$ cat src/rtl/tx_ctrl_pkg.sv
// Shared types, field widths and the saturating gain-step helper for the
// tx_core configuration sequencer.
package tx_ctrl_pkg;

  localparam int GAIN_W  = 8;
  localparam int PHASE_W = 16;
  localparam int PD_W    = 1;
  localparam int SCALE_W = 4;

  typedef enum logic [2:0] {
    ST_IDLE     = 3'd0,
    ST_FADE_OUT = 3'd1,
    ST_APPLY    = 3'd2,
    ST_SETTLE   = 3'd3,
    ST_TRACK    = 3'd4
  } tx_seq_state_t;

  typedef struct packed {
    logic [GAIN_W-1:0]  gain;
    logic [PHASE_W-1:0] phase_inc;
    logic [PD_W-1:0]    pre_distortion;
    logic [SCALE_W-1:0] scale;
  } tx_cfg_t;

  // One ramp step toward target: lands exactly on target when within one
  // step, so the result can neither overshoot nor wrap.
  function automatic logic [GAIN_W-1:0] ramp_step(
    input logic [GAIN_W-1:0] gain,
    input logic [GAIN_W-1:0] target,
    input logic [GAIN_W-1:0] step
  );
    logic [GAIN_W-1:0] diff;
    if (target > gain) begin
      diff = target - gain;
      if (diff <= step) ramp_step = target;
      else              ramp_step = gain + step;
    end else begin
      diff = gain - target;
      if (diff <= step) ramp_step = target;
      else              ramp_step = gain - step;
    end
  endfunction

endpackage

$ cat src/rtl/gain_ramp.sv
// Step timer plus saturating gain stepper. The timer reloads on start and
// fires one step every STEP_INTERVAL cycles while enabled.
module gain_ramp
  import tx_ctrl_pkg::*;
#(
  parameter int GAIN_STEP     = 1,
  parameter int STEP_INTERVAL = 16
) (
  input  logic              clock,
  input  logic              reset_n,
  input  logic              start,
  input  logic              enable,
  input  logic [GAIN_W-1:0] target,
  input  logic [GAIN_W-1:0] gain,
  output logic [GAIN_W-1:0] gain_next,
  output logic              at_target
);

  localparam int TIMER_W = (STEP_INTERVAL > 1) ? $clog2(STEP_INTERVAL) : 1;
  localparam logic [TIMER_W-1:0] TIMER_RELOAD = TIMER_W'(STEP_INTERVAL - 1);
  localparam logic [GAIN_W-1:0]  STEP_SIZE    = GAIN_W'(GAIN_STEP);

  logic [TIMER_W-1:0] timer_r;
  logic               step_s;

  // A step fires at terminal count while ramping; a reload suppresses it.
  always_comb begin
    step_s    = enable && !start && (timer_r == {TIMER_W{1'b0}});
    at_target = (gain == target);
    if (step_s) gain_next = ramp_step(gain, target, STEP_SIZE);
    else        gain_next = gain;
  end

  // Step interval counter: reload on entry and after every step.
  always_ff @(posedge clock or negedge reset_n) begin
    if (!reset_n)     timer_r <= TIMER_RELOAD;
    else if (start)   timer_r <= TIMER_RELOAD;
    else if (step_s)  timer_r <= TIMER_RELOAD;
    else if (enable)  timer_r <= timer_r - TIMER_W'(1);
    else              timer_r <= timer_r;
  end

endmodule

$ cat src/rtl/tx_config_sequencer.sv
// Glitch-free run-time configuration sequencer for tx_core: fades gain out,
// applies new LO/pre-distortion/scale, waits for the path to flush, then
// ramps gain to the (mute-aware) target.
module tx_config_sequencer
  import tx_ctrl_pkg::*;
#(
  parameter int GAIN_STEP     = 1,
  parameter int STEP_INTERVAL = 16,
  parameter int SETTLE_CYCLES = 64
) (
  input  logic               clock,
  input  logic               reset_n,
  input  logic               cfg_valid,
  output logic               cfg_ready,
  input  logic [GAIN_W-1:0]  cfg_mixer_gain,
  input  logic [PHASE_W-1:0] cfg_lo_dds_phase_inc,
  input  logic               cfg_enable_pre_distortion,
  input  logic [SCALE_W-1:0] cfg_scale_select,
  input  logic               mute_request,
  output logic               busy,
  output logic               cfg_done,
  output logic [GAIN_W-1:0]  mixer_gain,
  output logic [PHASE_W-1:0] lo_dds_phase_inc,
  output logic               enable_pre_distortion,
  output logic [SCALE_W-1:0] scale_select
);

  localparam int SETTLE_W = (SETTLE_CYCLES > 1) ? $clog2(SETTLE_CYCLES) : 1;

  tx_seq_state_t      state_r, state_s;
  tx_cfg_t            shadow_r;
  logic               pending_r;
  logic [SETTLE_W-1:0] settle_cnt_r;

  logic               accept_s, same_path_s, start_s, enable_s, at_target_s;
  logic [GAIN_W-1:0]  target_s, ramp_target_s, gain_next_s;
  logic [GAIN_W-1:0]  gain_d_s;
  logic [PHASE_W-1:0] phase_d_s;
  logic               pd_d_s, done_d_s, ready_d_s, busy_d_s;
  logic [SCALE_W-1:0] scale_d_s;

  // Handshake decode, effective target and ramp control.
  always_comb begin
    accept_s    = cfg_valid && cfg_ready;
    same_path_s = (cfg_lo_dds_phase_inc == lo_dds_phase_inc) &&
                  (cfg_enable_pre_distortion == enable_pre_distortion) &&
                  (cfg_scale_select == scale_select);
    if (mute_request) target_s = 8'd0;
    else              target_s = shadow_r.gain;
    if (state_r == ST_FADE_OUT) ramp_target_s = 8'd0;
    else                        ramp_target_s = target_s;
    enable_s = (state_r == ST_FADE_OUT) || (state_r == ST_TRACK);
    start_s  = ((state_s == ST_FADE_OUT) || (state_s == ST_TRACK)) && (state_s != state_r);
  end

  gain_ramp #(
    .GAIN_STEP     (GAIN_STEP),
    .STEP_INTERVAL (STEP_INTERVAL)
  ) u_gain_ramp (
    .clock     (clock),
    .reset_n   (reset_n),
    .start     (start_s),
    .enable    (enable_s),
    .target    (ramp_target_s),
    .gain      (mixer_gain),
    .gain_next (gain_next_s),
    .at_target (at_target_s)
  );

  // Sequencer state register.
  always_ff @(posedge clock or negedge reset_n) begin
    if (!reset_n) state_r <= ST_IDLE;
    else          state_r <= state_s;
  end

  // Next-state logic; an accepted request outranks a mute mismatch in IDLE.
  always_comb begin
    state_s = state_r;
    case (state_r)
      ST_IDLE: begin
        if (accept_s) begin
          if (same_path_s) state_s = ST_TRACK;
          else             state_s = ST_FADE_OUT;
        end else if (mixer_gain != target_s) begin
          state_s = ST_TRACK;
        end else begin
          state_s = ST_IDLE;
        end
      end
      ST_FADE_OUT: begin
        if (mixer_gain == 8'd0) state_s = ST_APPLY;
        else                    state_s = ST_FADE_OUT;
      end
      ST_APPLY: state_s = ST_SETTLE;
      ST_SETTLE: begin
        if (settle_cnt_r == {SETTLE_W{1'b0}}) state_s = ST_TRACK;
        else                                  state_s = ST_SETTLE;
      end
      ST_TRACK: begin
        if (at_target_s) state_s = ST_IDLE;
        else             state_s = ST_TRACK;
      end
      default: state_s = ST_IDLE;
    endcase
  end

  // Next values for the registered outputs.
  always_comb begin
    gain_d_s  = mixer_gain;
    phase_d_s = lo_dds_phase_inc;
    pd_d_s    = enable_pre_distortion;
    scale_d_s = scale_select;
    case (state_r)
      ST_FADE_OUT, ST_TRACK: gain_d_s = gain_next_s;
      ST_APPLY: begin
        phase_d_s = shadow_r.phase_inc;
        pd_d_s    = shadow_r.pre_distortion;
        scale_d_s = shadow_r.scale;
      end
      default: gain_d_s = mixer_gain;
    endcase
    done_d_s  = (state_r == ST_TRACK) && (state_s == ST_IDLE) && pending_r;
    ready_d_s = (state_s == ST_IDLE);
    busy_d_s  = (state_s != ST_IDLE);
  end

  // Output registers toward tx_core and the request interface.
  always_ff @(posedge clock or negedge reset_n) begin
    if (!reset_n) begin
      mixer_gain            <= 8'd0;
      lo_dds_phase_inc      <= 16'd0;
      enable_pre_distortion <= 1'b0;
      scale_select          <= 4'd0;
      cfg_done              <= 1'b0;
      cfg_ready             <= 1'b1;
      busy                  <= 1'b0;
    end else begin
      mixer_gain            <= gain_d_s;
      lo_dds_phase_inc      <= phase_d_s;
      enable_pre_distortion <= pd_d_s;
      scale_select          <= scale_d_s;
      cfg_done              <= done_d_s;
      cfg_ready             <= ready_d_s;
      busy                  <= busy_d_s;
    end
  end

  // Shadow of the last accepted request and its completion flag.
  always_ff @(posedge clock or negedge reset_n) begin
    if (!reset_n) begin
      shadow_r  <= '{gain: 8'd0, phase_inc: 16'd0, pre_distortion: 1'b0, scale: 4'd0};
      pending_r <= 1'b0;
    end else if (accept_s) begin
      shadow_r  <= '{gain: cfg_mixer_gain, phase_inc: cfg_lo_dds_phase_inc,
                     pre_distortion: cfg_enable_pre_distortion, scale: cfg_scale_select};
      pending_r <= 1'b1;
    end else if (done_d_s) begin
      shadow_r  <= shadow_r;
      pending_r <= 1'b0;
    end else begin
      shadow_r  <= shadow_r;
      pending_r <= pending_r;
    end
  end

  // Flush hold counter: loaded in APPLY, counts down through SETTLE.
  always_ff @(posedge clock or negedge reset_n) begin
    if (!reset_n)
      settle_cnt_r <= {SETTLE_W{1'b0}};
    else if (state_r == ST_APPLY)
      settle_cnt_r <= SETTLE_W'(SETTLE_CYCLES - 1);
    else if ((state_r == ST_SETTLE) && (settle_cnt_r != {SETTLE_W{1'b0}}))
      settle_cnt_r <= settle_cnt_r - SETTLE_W'(1);
    else
      settle_cnt_r <= settle_cnt_r;
  end

endmodule

$ cat config.mk
export PLATFORM = ihp-sg13g2
export DESIGN_NAME = tx_config_sequencer
export DESIGN_NICKNAME = d
export VERILOG_FILES = /design/src/rtl/tx_ctrl_pkg.sv /design/src/rtl/gain_ramp.sv /design/src/rtl/tx_config_sequencer.sv
export SDC_FILE = /design/constraint.sdc
export NUM_CORES = 1
export LEC_CHECK = 0
export BUFFER_PORTS_ARGS = -buffer_cell sg13g2_buf_2
export CORE_UTILIZATION = 40
export CTS_BUF_LIST = sg13g2_buf_4 sg13g2_buf_8 sg13g2_buf_16
export CTS_CLUSTER_DIAMETER = 120
export CTS_CLUSTER_SIZE = 8
export DETAILED_ROUTE_END_ITERATION = 8
export SYNTH_ARGS = -nofsm -noshare
export SYNTH_HDL_FRONTEND = slang
export SYNTH_SLANG_ARGS = --single-unit
$ cat constraint.sdc
create_clock -name clock -period 2.4 [get_ports clock]
set_input_delay 0.36 -clock clock [delete_from_list [all_inputs] [get_ports clock]]
set_output_delay 0.36 -clock clock [all_outputs]
set_load 0.005 [all_outputs]
$ cat ihp-sg13g2_excerpts/config.mk
# From ihp-sg13g2/config.mk (excerpt)
# A value set with ?= is a default, which the design's own settings replace.
export DONT_USE_CELLS += \
sg13g2_lgcp_1 \
sg13g2_sighold \
sg13g2_slgcp_1 \
sg13g2_dfrbp_2
export CORE_MARGIN ?= 17.5
export PLACE_DENSITY ?= 0.65
export MIN_ROUTING_LAYER    ?= Metal2
export MAX_ROUTING_LAYER    ?= Metal5
$ cat ihp-sg13g2_excerpts/tech.lef
# From ihp-sg13g2/lef/sg13g2_tech.lef (excerpt)
LAYER Metal1
  TYPE ROUTING ;
  DIRECTION HORIZONTAL ;
  PITCH 0.42 ;
  WIDTH 0.16 ;
END Metal1
LAYER Metal2
  TYPE ROUTING ;
  DIRECTION VERTICAL ;
  PITCH 0.48 ;
  WIDTH 0.20 ;
END Metal2
LAYER Metal3
  TYPE ROUTING ;
  DIRECTION HORIZONTAL ;
  PITCH 0.42 ;
  WIDTH 0.20 ;
END Metal3
LAYER Metal4
  TYPE ROUTING ;
  DIRECTION VERTICAL ;
  PITCH 0.48 ;
  WIDTH 0.20 ;
END Metal4
LAYER Metal5
  TYPE ROUTING ;
  DIRECTION HORIZONTAL ;
  PITCH 0.42 ;
  WIDTH 0.20 ;
END Metal5
# From ihp-sg13g2/lef/sg13g2_stdcell.lef (excerpt)
SITE CoreSite
  CLASS CORE ;
  SIZE 0.48 BY 3.78 ;
END CoreSite
$ cat ihp-sg13g2_excerpts/setRC.tcl
# From ihp-sg13g2/setRC.tcl (excerpt)
# Resistance in kohm and capacitance in pF, per um of wire. Final timing uses extracted values instead.
set_layer_rc -layer Metal2 -resistance 2.53519E-03 -capacitance 1.69121E-04
set_layer_rc -layer Metal3 -resistance 1.54329E-03 -capacitance 1.82832E-04
set_layer_rc -layer Metal4 -resistance 6.31424E-04 -capacitance 1.66454E-04
set_layer_rc -layer Metal5 -resistance 6.84051E-04 -capacitance 8.57431E-05
set_wire_rc -signal -resistance 2.07259E-03 -capacitance 1.73072E-04
set_wire_rc -clock -resistance 2.48603E-03 -capacitance 1.44812E-04
$ cat ihp-sg13g2_excerpts/cells.lib
/* An excerpt, not the whole library; the values are those that the flow read. Cells: for some kinds
   of gate, the type with the most total area after synthesis of run 1. It also covers part of the
   worst setup path after synthesis of run 1. Delay tables are given for some arcs of that path. The
   other tables are samples, cut to their first index points. Everything else is left out. */
/* ihp-sg13g2/lib/sg13g2_stdcell_typ_1p20V_25C.lib */
library (sg13g2_stdcell_typ_1p20V_25C) {
  delay_model : table_lookup;
  capacitive_load_unit (1,pf);
  leakage_power_unit : "1pW";
  time_unit : "1ns";
  voltage_unit : "1V";
  nom_temperature : 25;
  nom_voltage : 1.2;
  operating_conditions (sg13g2_stdcell_typ_1p20V_25C) {
    process : 1;
    temperature : 25;
    voltage : 1.2;
  }
  power_lut_template (POWER_7x7ds1) {
    variable_1 : input_transition_time;
    variable_2 : total_output_net_capacitance;
  }
  lu_table_template (TIMING_DELAY_7x7ds1) {
    variable_1 : input_net_transition;
    variable_2 : total_output_net_capacitance;
  }
  power_lut_template (passive_POWER_7x1ds1) {
    variable_1 : input_transition_time;
  }
  cell (sg13g2_a21oi_2) {
    area : 14.5152;
    pin (Y) {
      direction : "output";
      function : "!((A1*A2)+B1)";
      max_capacitance : 0.6;
      timing () {
        related_pin : "A2";
        timing_sense : negative_unate;
        timing_type : combinational;
        cell_fall (TIMING_DELAY_7x7ds1) {
          index_1 ("0.0186, 0.0966, 0.174, 0.3294, 0.6408, 1.263, 2.5074");
          index_2 ("0.001, 0.0468, 0.078, 0.1296, 0.216, 0.36, 0.6");
          values ( \
            "0.0407251, 0.137925, 0.202065, 0.307787, 0.48467, 0.778815, 1.269", \
            "0.0687005, 0.175312, 0.239961, 0.345859, 0.522582, 0.817359, 1.30722", \
            "0.0866366, 0.20758, 0.274904, 0.381935, 0.558917, 0.853367, 1.34405", \
            "0.11129, 0.26087, 0.336004, 0.449969, 0.630277, 0.925324, 1.41572", \
            "0.144108, 0.344108, 0.436008, 0.566609, 0.763178, 1.06845, 1.56157", \
            "0.187736, 0.467709, 0.587161, 0.751876, 0.984449, 1.32542, 1.84446", \
            "0.247789, 0.635837, 0.80511, 1.02643, 1.32488, 1.7403, 2.3329" \
          );
        }
      }
    }
    pin (A1) {
      direction : "input";
      capacitance : 0.00581304;
      rise_capacitance : 0.00575811;
      fall_capacitance : 0.00586796;
    }
    pin (A2) {
      direction : "input";
      capacitance : 0.00608028;
      rise_capacitance : 0.00617136;
      fall_capacitance : 0.0059892;
    }
    pin (B1) {
      direction : "input";
      capacitance : 0.00564011;
      rise_capacitance : 0.00578165;
      fall_capacitance : 0.00549856;
    }
  }
  cell (sg13g2_dfrbpq_1) {
    area : 48.9888;
    cell_leakage_power : 510.516;
    pin (Q) {
      direction : "output";
      function : "IQ";
      max_capacitance : 0.3;
    }
    pin (CLK) {
      direction : "input";
      capacitance : 0.00276968;
      rise_capacitance : 0.00296935;
      fall_capacitance : 0.00253673;
      internal_power () {
        rise_power (passive_POWER_7x1ds1) {
          index_1 ("0.0186, 0.0966");
          values ( \
            "0.0110468, 0.0106605" \
          );
        }
      }
    }
    pin (D) {
      direction : "input";
      capacitance : 0.00141962;
      rise_capacitance : 0.00140953;
      fall_capacitance : 0.00142972;
    }
    pin (RESET_B) {
      direction : "input";
      capacitance : 0.00508666;
      rise_capacitance : 0.00509659;
      fall_capacitance : 0.00507838;
    }
    ff (IQ,IQN) {
      clear : "RESET_B'";
      clocked_on : "CLK";
      next_state : "D";
    }
  }
  cell (sg13g2_mux2_1) {
    area : 18.144;
    cell_leakage_power : 246.339;
    pin (X) {
      direction : "output";
      function : "(!S*A0)+(S*A1)";
      max_capacitance : 0.3;
      internal_power () {
        related_pin : "S";
        rise_power (POWER_7x7ds1) {
          index_1 ("0.0186, 0.0966, 0.174");
          index_2 ("0.001, 0.0234, 0.039");
          values ( \
            "0.00907677, 0.00945737, 0.00948487", \
            "0.00898543, 0.00934673, 0.00940513", \
            "0.00895423, 0.00924473, 0.00930633" \
          );
        }
      }
    }
    pin (A0) {
      direction : "input";
      capacitance : 0.00278055;
      rise_capacitance : 0.00282301;
      fall_capacitance : 0.00273808;
    }
    pin (A1) {
      direction : "input";
      capacitance : 0.00288461;
      rise_capacitance : 0.0029269;
      fall_capacitance : 0.00284232;
    }
    pin (S) {
      direction : "input";
      capacitance : 0.00505031;
      rise_capacitance : 0.00509659;
      fall_capacitance : 0.00500403;
    }
  }
  cell (sg13g2_nand2b_1) {
    area : 9.072;
    pin (Y) {
      direction : "output";
      function : "!(!A_N*B)";
      max_capacitance : 0.3;
      timing () {
        related_pin : "A_N";
        timing_sense : positive_unate;
        timing_type : combinational;
        cell_fall (TIMING_DELAY_7x7ds1) {
          index_1 ("0.0186, 0.0966, 0.174, 0.3294, 0.6408, 1.263, 2.5074");
          index_2 ("0.001, 0.0234, 0.039, 0.0648, 0.108, 0.18, 0.3");
          values ( \
            "0.0626503, 0.158686, 0.222765, 0.32854, 0.505194, 0.799829, 1.29049", \
            "0.0948581, 0.191487, 0.25572, 0.361616, 0.538731, 0.83314, 1.32399", \
            "0.11484, 0.211766, 0.276001, 0.381948, 0.558875, 0.853438, 1.34449", \
            "0.142651, 0.240671, 0.305152, 0.411212, 0.588038, 0.882696, 1.37386", \
            "0.179495, 0.280579, 0.34457, 0.450354, 0.627321, 0.922105, 1.41301", \
            "0.224471, 0.333789, 0.397423, 0.502937, 0.67897, 0.973889, 1.46451", \
            "0.27708, 0.403655, 0.467955, 0.573956, 0.750569, 1.04411, 1.53455" \
          );
        }
      }
    }
    pin (A_N) {
      direction : "input";
      capacitance : 0.00224218;
      rise_capacitance : 0.0022721;
      fall_capacitance : 0.00221226;
    }
    pin (B) {
      direction : "input";
      capacitance : 0.00302537;
      rise_capacitance : 0.00314371;
      fall_capacitance : 0.00290704;
    }
  }
  cell (sg13g2_nor4_2) {
    area : 21.7728;
    pin (Y) {
      direction : "output";
      function : "!(A+B+C+D)";
      max_capacitance : 0.6;
      timing () {
        related_pin : "A";
        timing_sense : negative_unate;
        timing_type : combinational;
        cell_rise (TIMING_DELAY_7x7ds1) {
          index_1 ("0.0186, 0.0966, 0.174, 0.3294, 0.6408, 1.263, 2.5074");
          index_2 ("0.001, 0.0468, 0.078, 0.1296, 0.216, 0.36, 0.6");
          values ( \
            "0.111204, 0.386114, 0.570494, 0.875226, 1.38517, 2.23498, 3.65122", \
            "0.13666, 0.41212, 0.597162, 0.9026, 1.41326, 2.26325, 3.67965", \
            "0.153314, 0.431654, 0.616906, 0.92241, 1.43355, 2.28362, 3.69974", \
            "0.175937, 0.465974, 0.651832, 0.95763, 1.47227, 2.31937, 3.73643", \
            "0.202236, 0.523651, 0.715443, 1.02435, 1.53574, 2.3867, 3.80406", \
            "0.226634, 0.61119, 0.819002, 1.14323, 1.66535, 2.51877, 3.93516", \
            "0.251214, 0.738489, 0.981652, 1.3404, 1.89618, 2.77534, 4.20275" \
          );
        }
      }
    }
    pin (A) {
      direction : "input";
      capacitance : 0.00575888;
      rise_capacitance : 0.00569235;
      fall_capacitance : 0.0058254;
    }
    pin (B) {
      direction : "input";
      capacitance : 0.00571716;
      rise_capacitance : 0.00569981;
      fall_capacitance : 0.0057345;
    }
    pin (C) {
      direction : "input";
      capacitance : 0.00567206;
      rise_capacitance : 0.00570015;
      fall_capacitance : 0.00564397;
    }
    pin (D) {
      direction : "input";
      capacitance : 0.00553397;
      rise_capacitance : 0.00571868;
      fall_capacitance : 0.00534926;
    }
  }
  cell (sg13g2_o21ai_1) {
    area : 9.072;
    cell_leakage_power : 126.64;
    pin (Y) {
      direction : "output";
      function : "!((A1+A2)*B1)";
      max_capacitance : 0.3;
    }
    pin (A1) {
      direction : "input";
      capacitance : 0.00337155;
      rise_capacitance : 0.00346418;
      fall_capacitance : 0.00327892;
    }
    pin (A2) {
      direction : "input";
      capacitance : 0.0033406;
      rise_capacitance : 0.00352754;
      fall_capacitance : 0.00315366;
    }
    pin (B1) {
      direction : "input";
      capacitance : 0.00320963;
      rise_capacitance : 0.00329962;
      fall_capacitance : 0.00311964;
    }
  }
}
# The excerpt's cells in the synthesized netlist of run 1
synth_cell_usage:
  columns: ["cell", "n", "area_um2"]
  rows:
  - ["dfrbpq_1", 75, 3674.2]
  - ["mux2_1", 54, 979.8]
  - ["o21ai_1", 42, 381.0]
  - ["nand2b_1", 20, 181.4]
  - ["a21oi_2", 6, 87.1]
  - ["nor4_2", 2, 43.5]
  - ["other types (28)", 327, 3279.9]
  - ["total", 526, 8626.9]

# Cell delays on the worst setup path before layout of run 1
# No wires, ideal clock.
synth_launch:
  path_kind: "input to register"
  input_arrival_ns: 0.3600
synth_path_arcs:
  columns: ["cell", "arc", "edge_in_out", "input_slew_ns", "output_load_pF", "arc_delay_ns", "out_arrival_ns"]
  rows:
  - ["buf_4", "A->X", "fall->fall", 0.0000, 0.0291, 0.0729, 0.4329]
  - ["nand2b_1", "A_N->Y", "fall->fall", 0.0363, 0.0110, 0.1130, 0.5459]
  - ["a21oi_2", "B1->Y", "fall->rise", 0.0804, 0.0130, 0.0986, 0.6445]
  - ["xnor2_1", "B->Y", "rise->rise", 0.0878, 0.0208, 0.1957, 0.8402]
  - ["a21oi_1", "B1->Y", "rise->fall", 0.2012, 0.0029, 0.0674, 0.9076]
  - ["a221oi_1", "B1->Y", "fall->rise", 0.0612, 0.0032, 0.1294, 1.0370]
  - ["a22oi_1", "A2->Y", "rise->fall", 0.1103, 0.0058, 0.1047, 1.1416]
  - ["nor4_2", "A->Y", "fall->rise", 0.0758, 0.0062, 0.1610, 1.3026]
  - ["a21oi_2", "A2->Y", "rise->fall", 0.1178, 0.0086, 0.0918, 1.3944]
  - ["buf_4", "A->X", "fall->fall", 0.0561, 0.0373, 0.1058, 1.5002]
  - ["mux2_1", "S->X", "fall->rise", 0.0438, 0.0031, 0.1328, 1.6330]
  - ["a21oi_1", "A2->Y", "rise->fall", 0.0341, 0.0029, 0.0576, 1.6906]
  - ["a22oi_1", "B1->Y", "fall->rise", 0.0434, 0.0014, 0.0692, 1.7598]
synth_path_end:
  arrival_time_ns: 1.7598
  required_ns: 2.2719
  path_slack_ns: 0.5121

==> flow_summary.json, run 1 <==
{
  "status": "finished with violations",
  "violations": "max-fanout violations",
  "synth_area_mm2": 0.00863,
  "post_drt_wl_per_cell_um": 27.8,
  "worst-setup-path-type": "reg -> reg",
  "first_pass_iters": 4,
  "drv_fanout": 1,
  "grt_start_max_net_pins": 17,
  "cts_made_buffers": 17,
  "fin_util_pct": 47.5,
  "critPathMaxFanout": 8,
  "drive_above_1_share_pct": 15.6,
  "port_buffers": 64,
  "clk_pin_slew_ns": 0.03,
  "startpoint_type": "flip-flop",
  "hold_buffers": 0,
  "power.density_mw_per_mm2": 325,
  "reg2reg_from": "state_r[1]$_DFF_PN0_",
  "finalCritPeriodShare_pct": 92.4,
  "synth.ff_latch_count": 75,
  "max_slew.worst_pin.slew_ns": 0.301,
  "ant_nets": 0,
  "max-vdd-ir-drop_mv": 4.87,
  "drt_iter0_drc": 339,
  "hp-class": "in -> reg",
  "nNetsFinal": 659,
  "diodes": 0,
  "layout_min_cycle_time_ns": 2.22,
  "grt_pass1_vias": 4311,
  "fillers": 1220,
  "ys_types": 34,
  "grt_pass1_wl_mm": 28.3,
  "vias_per_cell": 6.58,
  "crit_required_ns": 2.57,
  "maxCapViolCount": 0,
  "dpl_cell_area_mm2": 0.00920,
  "finalHoldViolations": 0,
  "die_w_um": 182,
  "crit_arrival_ns": 2.39,
  "area_growth_pct": 15.7,
  "clk_latency_ns": 0.29,
  "rsz0062_at_grt": "false",
  "dp.cells": 607,
  "final.setup.worst_slack_ns": 0.182,
  "antenna_found_initial": 0,
  "postLayoutCellArea_mm2": 0.00998,
  "well_tap_count": 0,
  "coreArea_mm2": 0.0210,
  "cts_tree": "done",
  "die_h_um": 182,
  "place_hpwl_mm": 13.8,
  "synth.net_count": 559,
  "synth_area_per_cell_um2": 16.4,
  "finalMaxSlewViolations": 0,
  "gp_congestion": 0.515,
  "grt.total_usage_pct": 7.36,
  "instances_no_fill": 629,
  "start_util_pct": 41.0,
  "ctsHtreeMaxLevel": 4,
  "setup_viol": 0,
  "cts_buffer_depth": 2,
  "std_cell_rows": 38,
  "hold_start": "cfg_mixer_gain[1]",
  "io_pins": 65,
  "startpoint": "state_r[1]$_DFF_PN0_",
  "p_leak_nw": 753,
  "timing.fmax_mhz": 451,
  "vias": 4137,
  "dpl_worst_slack_ns": 0.117,
  "syn_inst": 526,
  "cts_root_buffer": "buf_8",
  "cp-end-kind": "flip-flop",
  "cts_setup_buffers": 0,
  "drc_errors": 0,
  "max_slew_margin_pct": 88.0,
  "yosysWarnings": 1,
  "overflow": 0,
  "skew_ns": 0.00510,
  "die-area_mm2": 0.0331,
  "synth-seq-area-share_pct": 42.6,
  "final.setup.tns_ns": 0,
  "clock-sinks": 75,
  "routed_wl_mm": 17.5
}
==> cells in the mapped netlist (all sizes together) <==
master,number,area (um2)
a221oi,9,131
nand3b,4,50.8
and3,5,63.5
buf,36,396
mux2,54,980
or2,4,36.3
a21oi,29,296
nand2b,20,181
nand4,10,109
xnor2,20,290
nor2b,14,127
nand2,27,200
and2,14,127
nor2,34,254
a21o,12,152
or3,1,12.7
nor4,15,185
and4,2,29.0
o21ai,42,381
dfrbpq,75,3670
xor2,21,305
nor3,15,143
inv,26,142
a22oi,15,163
nand3,22,200
==> where the power goes <==
group          internal (W)  switching [W]
registers           0.00169      0.0000134
logic             0.0000531      0.0000646
clock network       0.00100       0.000419
total               0.00275       0.000497
==> kinds of logic (layout without fill, tap and decap cells) <==
kind of cell / Yosys count / count (layout) / share of synthesized area (%)
compound gates: 107 / 107 / 13.0
xor+xnor: 41 / 41 / 6.90
buf+inv: 62 / 165 / 6.23
flops: 75 / 75 / 42.6
mux: 54 / 54 / 11.4
simple gates: 187 / 187 / 19.9
==> layer usage <==
metal   track usage (%)  up-vias  wire length [um]
Metal5                0        -                 0
Metal4            0.299        0               737
Metal3             11.4      117              7780
Metal2             18.5     1914              9000
Metal1                -     2106                 -
==> timing repair <==
| action | 4_1_cts | 5_1_grt |
|---|---|---|
| endpoints found under the hold margin | 0 | 0 |
| endpoints found under the setup margin | 0 | 3 |
| resized for setup | 0 | 1 |
==> flip-flops by register name, indices dropped and copies added (netlist names) <==
register               cells
state_r                    3
shadow_r                  29
u_gain_ramp.timer_r        4
cfg_ready                  1
lo_dds_phase_inc          16
pending_r                  1
settle_cnt_r               6
enable_pre_distortion      1
mixer_gain                 8
cfg_done                   1
scale_select               4
busy                       1
==> worst max-delay path, stage by stage, from the launching register on <==
cell and delay, ns:
dfrbpq_1 0.24, nor2_2 0.09, buf_2 0.14, a21o_1 0.21
a221oi_1 0.28, and3_1 0.18, a221oi_1 0.04, a22oi_1 0.15
nor4_2 0.08, a21oi_2 0.18, buf_1 0.19, mux2_1 0.19
a22oi_1 0.08, o21ai_1 0.05
==> final cells by class <==
class,count,area [um2],area share (%)
multi-input combinational,389,4420,44.2
clock buffer,17,749,7.51
inverter,26,142,1.42
timing repair buffer,117,974,9.76
sequential,75,3670,36.8
clock inverter,5,27.2,0.273
==> cells in the final DEF, fill, tap and decap left out, drive strengths merged <==
cell type and n:
buf 134, nand2b 20, a21o 12, a21oi 29, nor4 15, mux2 54, o21ai 42, inv 31
a22oi 15, nand2 27, or3 1, a221oi 9, dfrbpq 75, and4 2, nor3 15, xnor2 20
and3 5, or2 4, xor2 21, nor2b 14, nor2 34, and2 14, nand4 10, nand3b 4
nand3 22
==> path summary, 6_finish.rpt <==
check                                            endpoint  slack, ns  depth (start not counted)
worst max-delay path            mixer_gain[2]$_DFFE_PN0P_       0.18                         13
worst max register to register  mixer_gain[2]$_DFFE_PN0P_       0.18                         13
max in group asynchronous         shadow_r[6]$_DFFE_PN0P_       1.46                          4
worst min-delay path             shadow_r[22]$_DFFE_PN0P_       0.23                          3
min in group asynchronous         shadow_r[9]$_DFFE_PN0P_       0.29                          1
worst min register to register         cfg_done$_DFF_PN0_       0.26                          2
==> metrics by stage <==
step / hold slack (ns) / power, W
floorplan: 0.250 / 0.00178
global placement: 0.255 / 0.00183
detailed placement: 0.257 / 0.00183
CTS: 0.217 / 0.00327
global route: 0.216 / 0.00334
finish: 0.229 / 0.00324
(Power assumes the default switching activity.)
==> run 2, diff against run 1 <==
Settings changed: CTS_BUF_LIST sg13g2_buf_4 sg13g2_buf_8 sg13g2_buf_16 to sg13g2_buf_4, SKIP_LAST_GASP set to 1.
Clock period 2.4 ns to 2.55 ns, I/O delays scaled along.
==> run 2 against run 1 <==
Against the previous run: the flow still finishes with violations (max-fanout violations); fmax decreased by 3.8%; via count decreased by 0.63%; register-to-register slack improved by 0.06 ns; worst setup slack improved by 0.062 ns; clock power decreased by 63%; sequential cell count unchanged; design area decreased by 5.2%; critical path depth increased by 1; combinational power decreased by 8%; clock skew increased by 0.0025 ns; critical path type unchanged.
==> flow_summary.json, run 2 (synthesis gave the netlist of run 1 again) <==
{
  "finalCritPeriodShare_pct": 90.5,
  "top_register": "shadow_r",
  "first_pass_iters": 4,
  "final.setup.tns_ns": 0,
  "critPathMaxFanout": 8,
  "clk_latency_ns": 0.28,
  "layout_min_cycle_time_ns": 2.31,
  "cts_buffer_depth": 2,
  "use_metal3_pct": 11.7,
  "violations": "max-fanout violations",
  "startpoint_type": "flip-flop",
  "vias_per_cell": 6.56,
  "grt.total_usage_pct": 7.31,
  "std_cell_rows": 38,
  "drive_above_1_share_pct": 15.2,
  "p_leak_nw": 766,
  "status": "finished with violations",
  "cts_made_buffers": 17,
  "hp-class": "in -> reg",
  "whs_ns": 0.255,
  "use_metal2_pct": 18.0,
  "finalMaxSlewViolations": 0,
  "post_drt_wl_per_cell_um": 27.9,
  "gr-usage-metal4_pct": 0.285,
  "antenna_found_initial": 0,
  "grt_pass1_vias": 4275,
  "drv_fanout": 1,
  "cts_root_buffer": "buf_4",
  "port_buffers": 64,
  "finalHoldViolations": 0,
  "ctsHtreeMaxLevel": 4,
  "maxCapViolCount": 0,
  "critPathBufInv": 3,
  "crit_chain": "nor2_2 > buf_1 > buf_1 > a21oi_2 > xnor2_1 > nand2_2 > o21ai_1 > nand2b_1 > nor4_2 > a21oi_2 > buf_1 > a21o_1 > a22oi_1 > nand4_1",
  "io_pins": 65,
  "gp_congestion": 0.517,
  "coreArea_mm2": 0.0210,
  "largest_reg_flops": 29,
  "die_w_um": 182,
  "crit_required_ns": 2.69,
  "area_growth_pct": 9.65,
  "start_util_pct": 41.0,
  "skew_ns": 0.00759,
  "cts_tree": "done",
  "diodes": 0,
  "die_h_um": 182,
  "grt_pass1_wl_mm": 28.1,
  "setup_viol": 0,
  "ant_nets": 0,
  "worst-setup-path-type": "reg -> reg",
  "clock-sinks": 75,
  "place_hpwl_mm": 13.9,
  "routed_wl_mm": 17.5,
  "fillers": 1276,
  "cp-end-kind": "flip-flop",
  "timing.fmax_mhz": 434,
  "max_slew_margin_pct": 84.7,
  "grt_start_max_net_pins": 17,
  "final_cell_mix": "dfrbpq_1, buf_2, mux2_1",
  "cpLargestDelayFamily": "compound AO/OA/AOI/OAI gates",
  "drc_errors": 0,
  "overflow": 0,
  "nNetsFinal": 657,
  "max_slew.worst_pin.slew_ns": 0.383,
  "die-area_mm2": 0.0331,
  "grt-busiest-layer": "Metal2",
  "crit_slowest_cell": "dfrbpq_1",
  "clk_pin_slew_ns": 0.05,
  "max-vdd-ir-drop_mv": 2.49,
  "top_regs": "shadow_r (29), lo_dds_phase_inc (16), mixer_gain (8)",
  "crit_arrival_ns": 2.45,
  "well_tap_count": 0,
  "final_common_cell": "dfrbpq_1",
  "crit_top_cell": "buf_1",
  "power.density_mw_per_mm2": 235,
  "rsz0062_at_grt": "false",
  "vias": 4111,
  "drt_iter0_drc": 270,
  "slowest_delay_ns": 0.23
}
run 2: worst register-to-register path: stages, from the launching register on:
cell	delay, ns
dfrbpq_1	0.23
nor2_2	0.11
buf_1	0.21
buf_1	0.15
a21oi_2	0.13
xnor2_1	0.19
nand2_2	0.14
o21ai_1	0.13
nand2b_1	0.09
nor4_2	0.17
a21oi_2	0.17
buf_1	0.16
a21o_1	0.13
a22oi_1	0.08
nand4_1	0.10
run 2: stage by stage:
stage	util (%)	area, um2	power, W	worst slack (ns)	std cells
floorplan	-	8630	0.00167	0.640	526
global placement	43.6	9160	0.00172	0.197	602
detailed placement	43.6	9160	0.00173	0.194	602
CTS	44.9	9440	0.00224	0.242	624
global route	45.0	9460	0.00230	0.00496	627
finish	45.0	9460	0.00223	0.243	627
run 2: routing by layer:
layer,vias to the layer above,wire [um]
Metal2,1887,8870
Metal3,113,7860
Metal5,-,0
Metal4,0,765
Metal1,2111,-
run 2: path summary, 6_finish.rpt:
kind                                            start                        end  slack, ns  cells after the start
worst max-delay path             state_r[1]$_DFF_PN0_  mixer_gain[1]$_DFFE_PN0P_       0.24                     14
worst min register to register  pending_r$_DFFE_PN0P_         cfg_done$_DFF_PN0_       0.26                      2
min in group asynchronous                     reset_n  mixer_gain[6]$_DFFE_PN0P_       0.36                      1
worst max register to register   state_r[1]$_DFF_PN0_  mixer_gain[1]$_DFFE_PN0P_       0.24                     14
worst min-delay path                cfg_mixer_gain[3]   shadow_r[24]$_DFFE_PN0P_       0.26                      3
max in group asynchronous                     reset_n   shadow_r[17]$_DFFE_PN0P_       1.64                      3
run 2: timing repair:
item,CTS,global route
endpoints found under the setup margin,0,2
endpoints found under the hold margin,0,0
resized for setup,0,1
hold buffers,0,0
setup buffers,0,3
run 2: layout make-up:
| class | instances | area, um2 | area share (%) |
|---|---|---|---|
| clock buffers | 17 | 247 | 2.61 |
| clock inverters | 5 | 27.2 | 0.288 |
| inverters | 26 | 142 | 1.50 |
| multi-input cells | 389 | 4420 | 46.7 |
| flip-flops and latches | 75 | 3670 | 38.8 |
| repair buffers | 115 | 953 | 10.1 |
run 2: power by group:
part / total, W / internal [W] / switching (W)
registers: 0.00160 / 0.00159 / 0.0000123
logic: 0.000109 / 0.0000492 / 0.0000598
clock network: 0.000520 / 0.000248 / 0.000271
total: 0.00223 / 0.00188 / 0.000343
==> run 3, diff against run 2 <==
Clock period 2.55 ns to 2.5 ns, I/O delays scaled along.
==> run 3 against run 2 <==
Against the previous run: via count is 1.0% higher; power rose by 1.9%; wire length rose by 2.0%; sequential cell count unchanged; clock power is 1% higher; design area grew 0.21%; the flow still finishes with violations (max-fanout violations); critical endpoint is now mixer_gain[2]$_DFFE_PN0P_.
==> flow_summary.json, run 3 (synthesis gave the netlist of run 1 again) <==
{
  "routed_wl_mm": 17.8,
  "first_pass_iters": 4,
  "status": "finished with violations",
  "register_area_mm2": 0.00367,
  "finalMaxSlewViolations": 0,
  "max_slew.worst_pin.slew_ns": 0.483,
  "worst-setup-path-type": "reg -> reg",
  "gp_congestion": 0.517,
  "drive_above_1_share_pct": 14.9,
  "maxCapViolCount": 0,
  "final.setup.tns_ns": 0,
  "multi_input_area_mm2": 0.00442,
  "dpl_worst_slack_ns": 0.129,
  "r2r_slack_ns": 0.15,
  "dr_wl_metal4_um": 843,
  "place_hpwl_mm": 14.2,
  "cp-end-kind": "flip-flop",
  "dr_wl_metal3_mm": 7.80,
  "grt_start_max_net_pins": 17,
  "fillers": 1261,
  "start_util_pct": 41.0,
  "drt_iter0_drc": 343,
  "top_register": "shadow_r",
  "largest_reg_flops": 29,
  "final_common_cell": "dfrbpq_1",
  "diodes": 0,
  "ant_nets": 0,
  "coreArea_mm2": 0.0210,
  "hp-class": "in -> reg",
  "well_tap_count": 0,
  "use_metal3_pct": 11.3,
  "drv_fanout": 1,
  "ctsResizeCount": 0,
  "fin_util_pct": 45.1,
  "startpoint_type": "flip-flop",
  "power.density_mw_per_mm2": 239,
  "die_h_um": 182,
  "max-vdd-ir-drop_mv": 3.23,
  "worst_r2r_endpoint": "mixer_gain[2]$_DFFE_PN0P_",
  "hold_buffers": 0,
  "cts_root_buffer": "buf_4",
  "cts_tree": "done",
  "die-area_mm2": 0.0331,
  "ctsHtreeMaxLevel": 4,
  "route.layer.metal2.wl_mm": 9.20,
  "clk_latency_ns": 0.28,
  "finalHoldViolations": 0,
  "grt_pass1_vias": 4336,
  "vias": 4154,
  "post_drt_wl_per_cell_um": 28.3,
  "crit_required_ns": 2.66,
  "skew_ns": 0.00504,
  "final_cell_mix": "dfrbpq_1, buf_2, mux2_1",
  "cts_buffer_depth": 2,
  "worstHoldEndpoint": "shadow_r[21]$_DFFE_PN0P_",
  "die_w_um": 182,
  "hold_start": "cfg_mixer_gain[0]",
  "grt_pass1_wl_mm": 28.4,
  "grt-busiest-layer": "Metal2",
  "overflow": 0,
  "port_buffers": 64,
  "layout_min_cycle_time_ns": 2.35,
  "clk_pin_slew_ns": 0.04,
  "use_metal2_pct": 18.8,
  "cts_setup_buffers": 0,
  "drc_errors": 0,
  "std_cell_rows": 38,
  "hold_depth": 3,
  "gr-usage-metal4_pct": 0.245,
  "reg2reg_from": "state_r[1]$_DFF_PN0_",
  "crit_arrival_ns": 2.51,
  "violations": "max-fanout violations",
  "grt.total_usage_pct": 7.37,
  "cts_made_buffers": 17,
  "dp.cells": 608,
  "timing.fmax_mhz": 425,
  "rsz0062_at_grt": "false",
  "clock-sinks": 75,
  "area_growth_pct": 9.88,
  "vias_per_cell": 6.59,
  "finalCritPeriodShare_pct": 94.0,
  "p_leak_nw": 766,
  "instances_no_fill": 630,
  "io_pins": 65,
  "critPathMaxFanout": 8,
  "final.setup.worst_slack_ns": 0.149,
  "max_slew_margin_pct": 80.7,
  "antenna_found_initial": 0,
  "nNetsFinal": 660,
  "top_regs": "shadow_r (29), lo_dds_phase_inc (16), mixer_gain (8)",
  "setup_viol": 0,
  "rr_worst_depth": 13
}
## run 3: worst max-delay path by stage
stage	cells past startpoint	startpoint	endpoint	slack [ns]
after floorplan	13	mute_request	mixer_gain[3]$_DFFE_PN0P_	0.60
after global placement	13	mute_request	mixer_gain[2]$_DFFE_PN0P_	0.19
after detailed placement	13	mute_request	mixer_gain[2]$_DFFE_PN0P_	0.13
after CTS	13	state_r[1]$_DFF_PN0_	mixer_gain[2]$_DFFE_PN0P_	0.21
after global routing	13	state_r[1]$_DFF_PN0_	mixer_gain[1]$_DFFE_PN0P_	0.009
final	13	state_r[1]$_DFF_PN0_	mixer_gain[2]$_DFFE_PN0P_	0.15
## run 3: final cells by class
| cell class | instances | area share (%) |
|---|---|---|
| timing repair buffer | 118 | 10.3 |
| clock inverter | 5 | 0.287 |
| clock buffer | 17 | 2.60 |
| sequential | 75 | 38.8 |
| inverter | 26 | 1.49 |
| multi-input combinational | 389 | 46.6 |
## run 3: power by group
group	internal [W]	switching [W]	total (W)
logic	0.0000504	0.0000610	0.000111
registers	0.00162	0.0000126	0.00163
clock network	0.000253	0.000273	0.000527
total	0.00192	0.000347	0.00227
## run 3: critical path: stages (launching register included)
cell	delay (ns)
dfrbpq_1	0.26
nor2_2	0.08
buf_1	0.17
a21o_1	0.25
a221oi_1	0.32
and3_1	0.19
a221oi_1	0.04
a22oi_1	0.14
nor4_2	0.08
a21oi_2	0.18
buf_1	0.18
mux2_1	0.19
a22oi_1	0.09
o21ai_1	0.06
## run 3: stage by stage
step           power [W]  area, um2  hold slack, ns
5_1_grt          0.00234       9480           0.227
4_1_cts          0.00228       9480           0.241
3_3_place_gp     0.00176       9210           0.259
3_5_place_dp     0.00176       9210           0.259
2_1_floorplan    0.00171       8630           0.250
6_report         0.00227       9480           0.253
## run 3: routing by layer
layer   vias up  part of all wire [%]
Metal5        -                     0
Metal4        0                   4.7
Metal3      153                    44
Metal2     1889                    52
Metal1     2112                     -
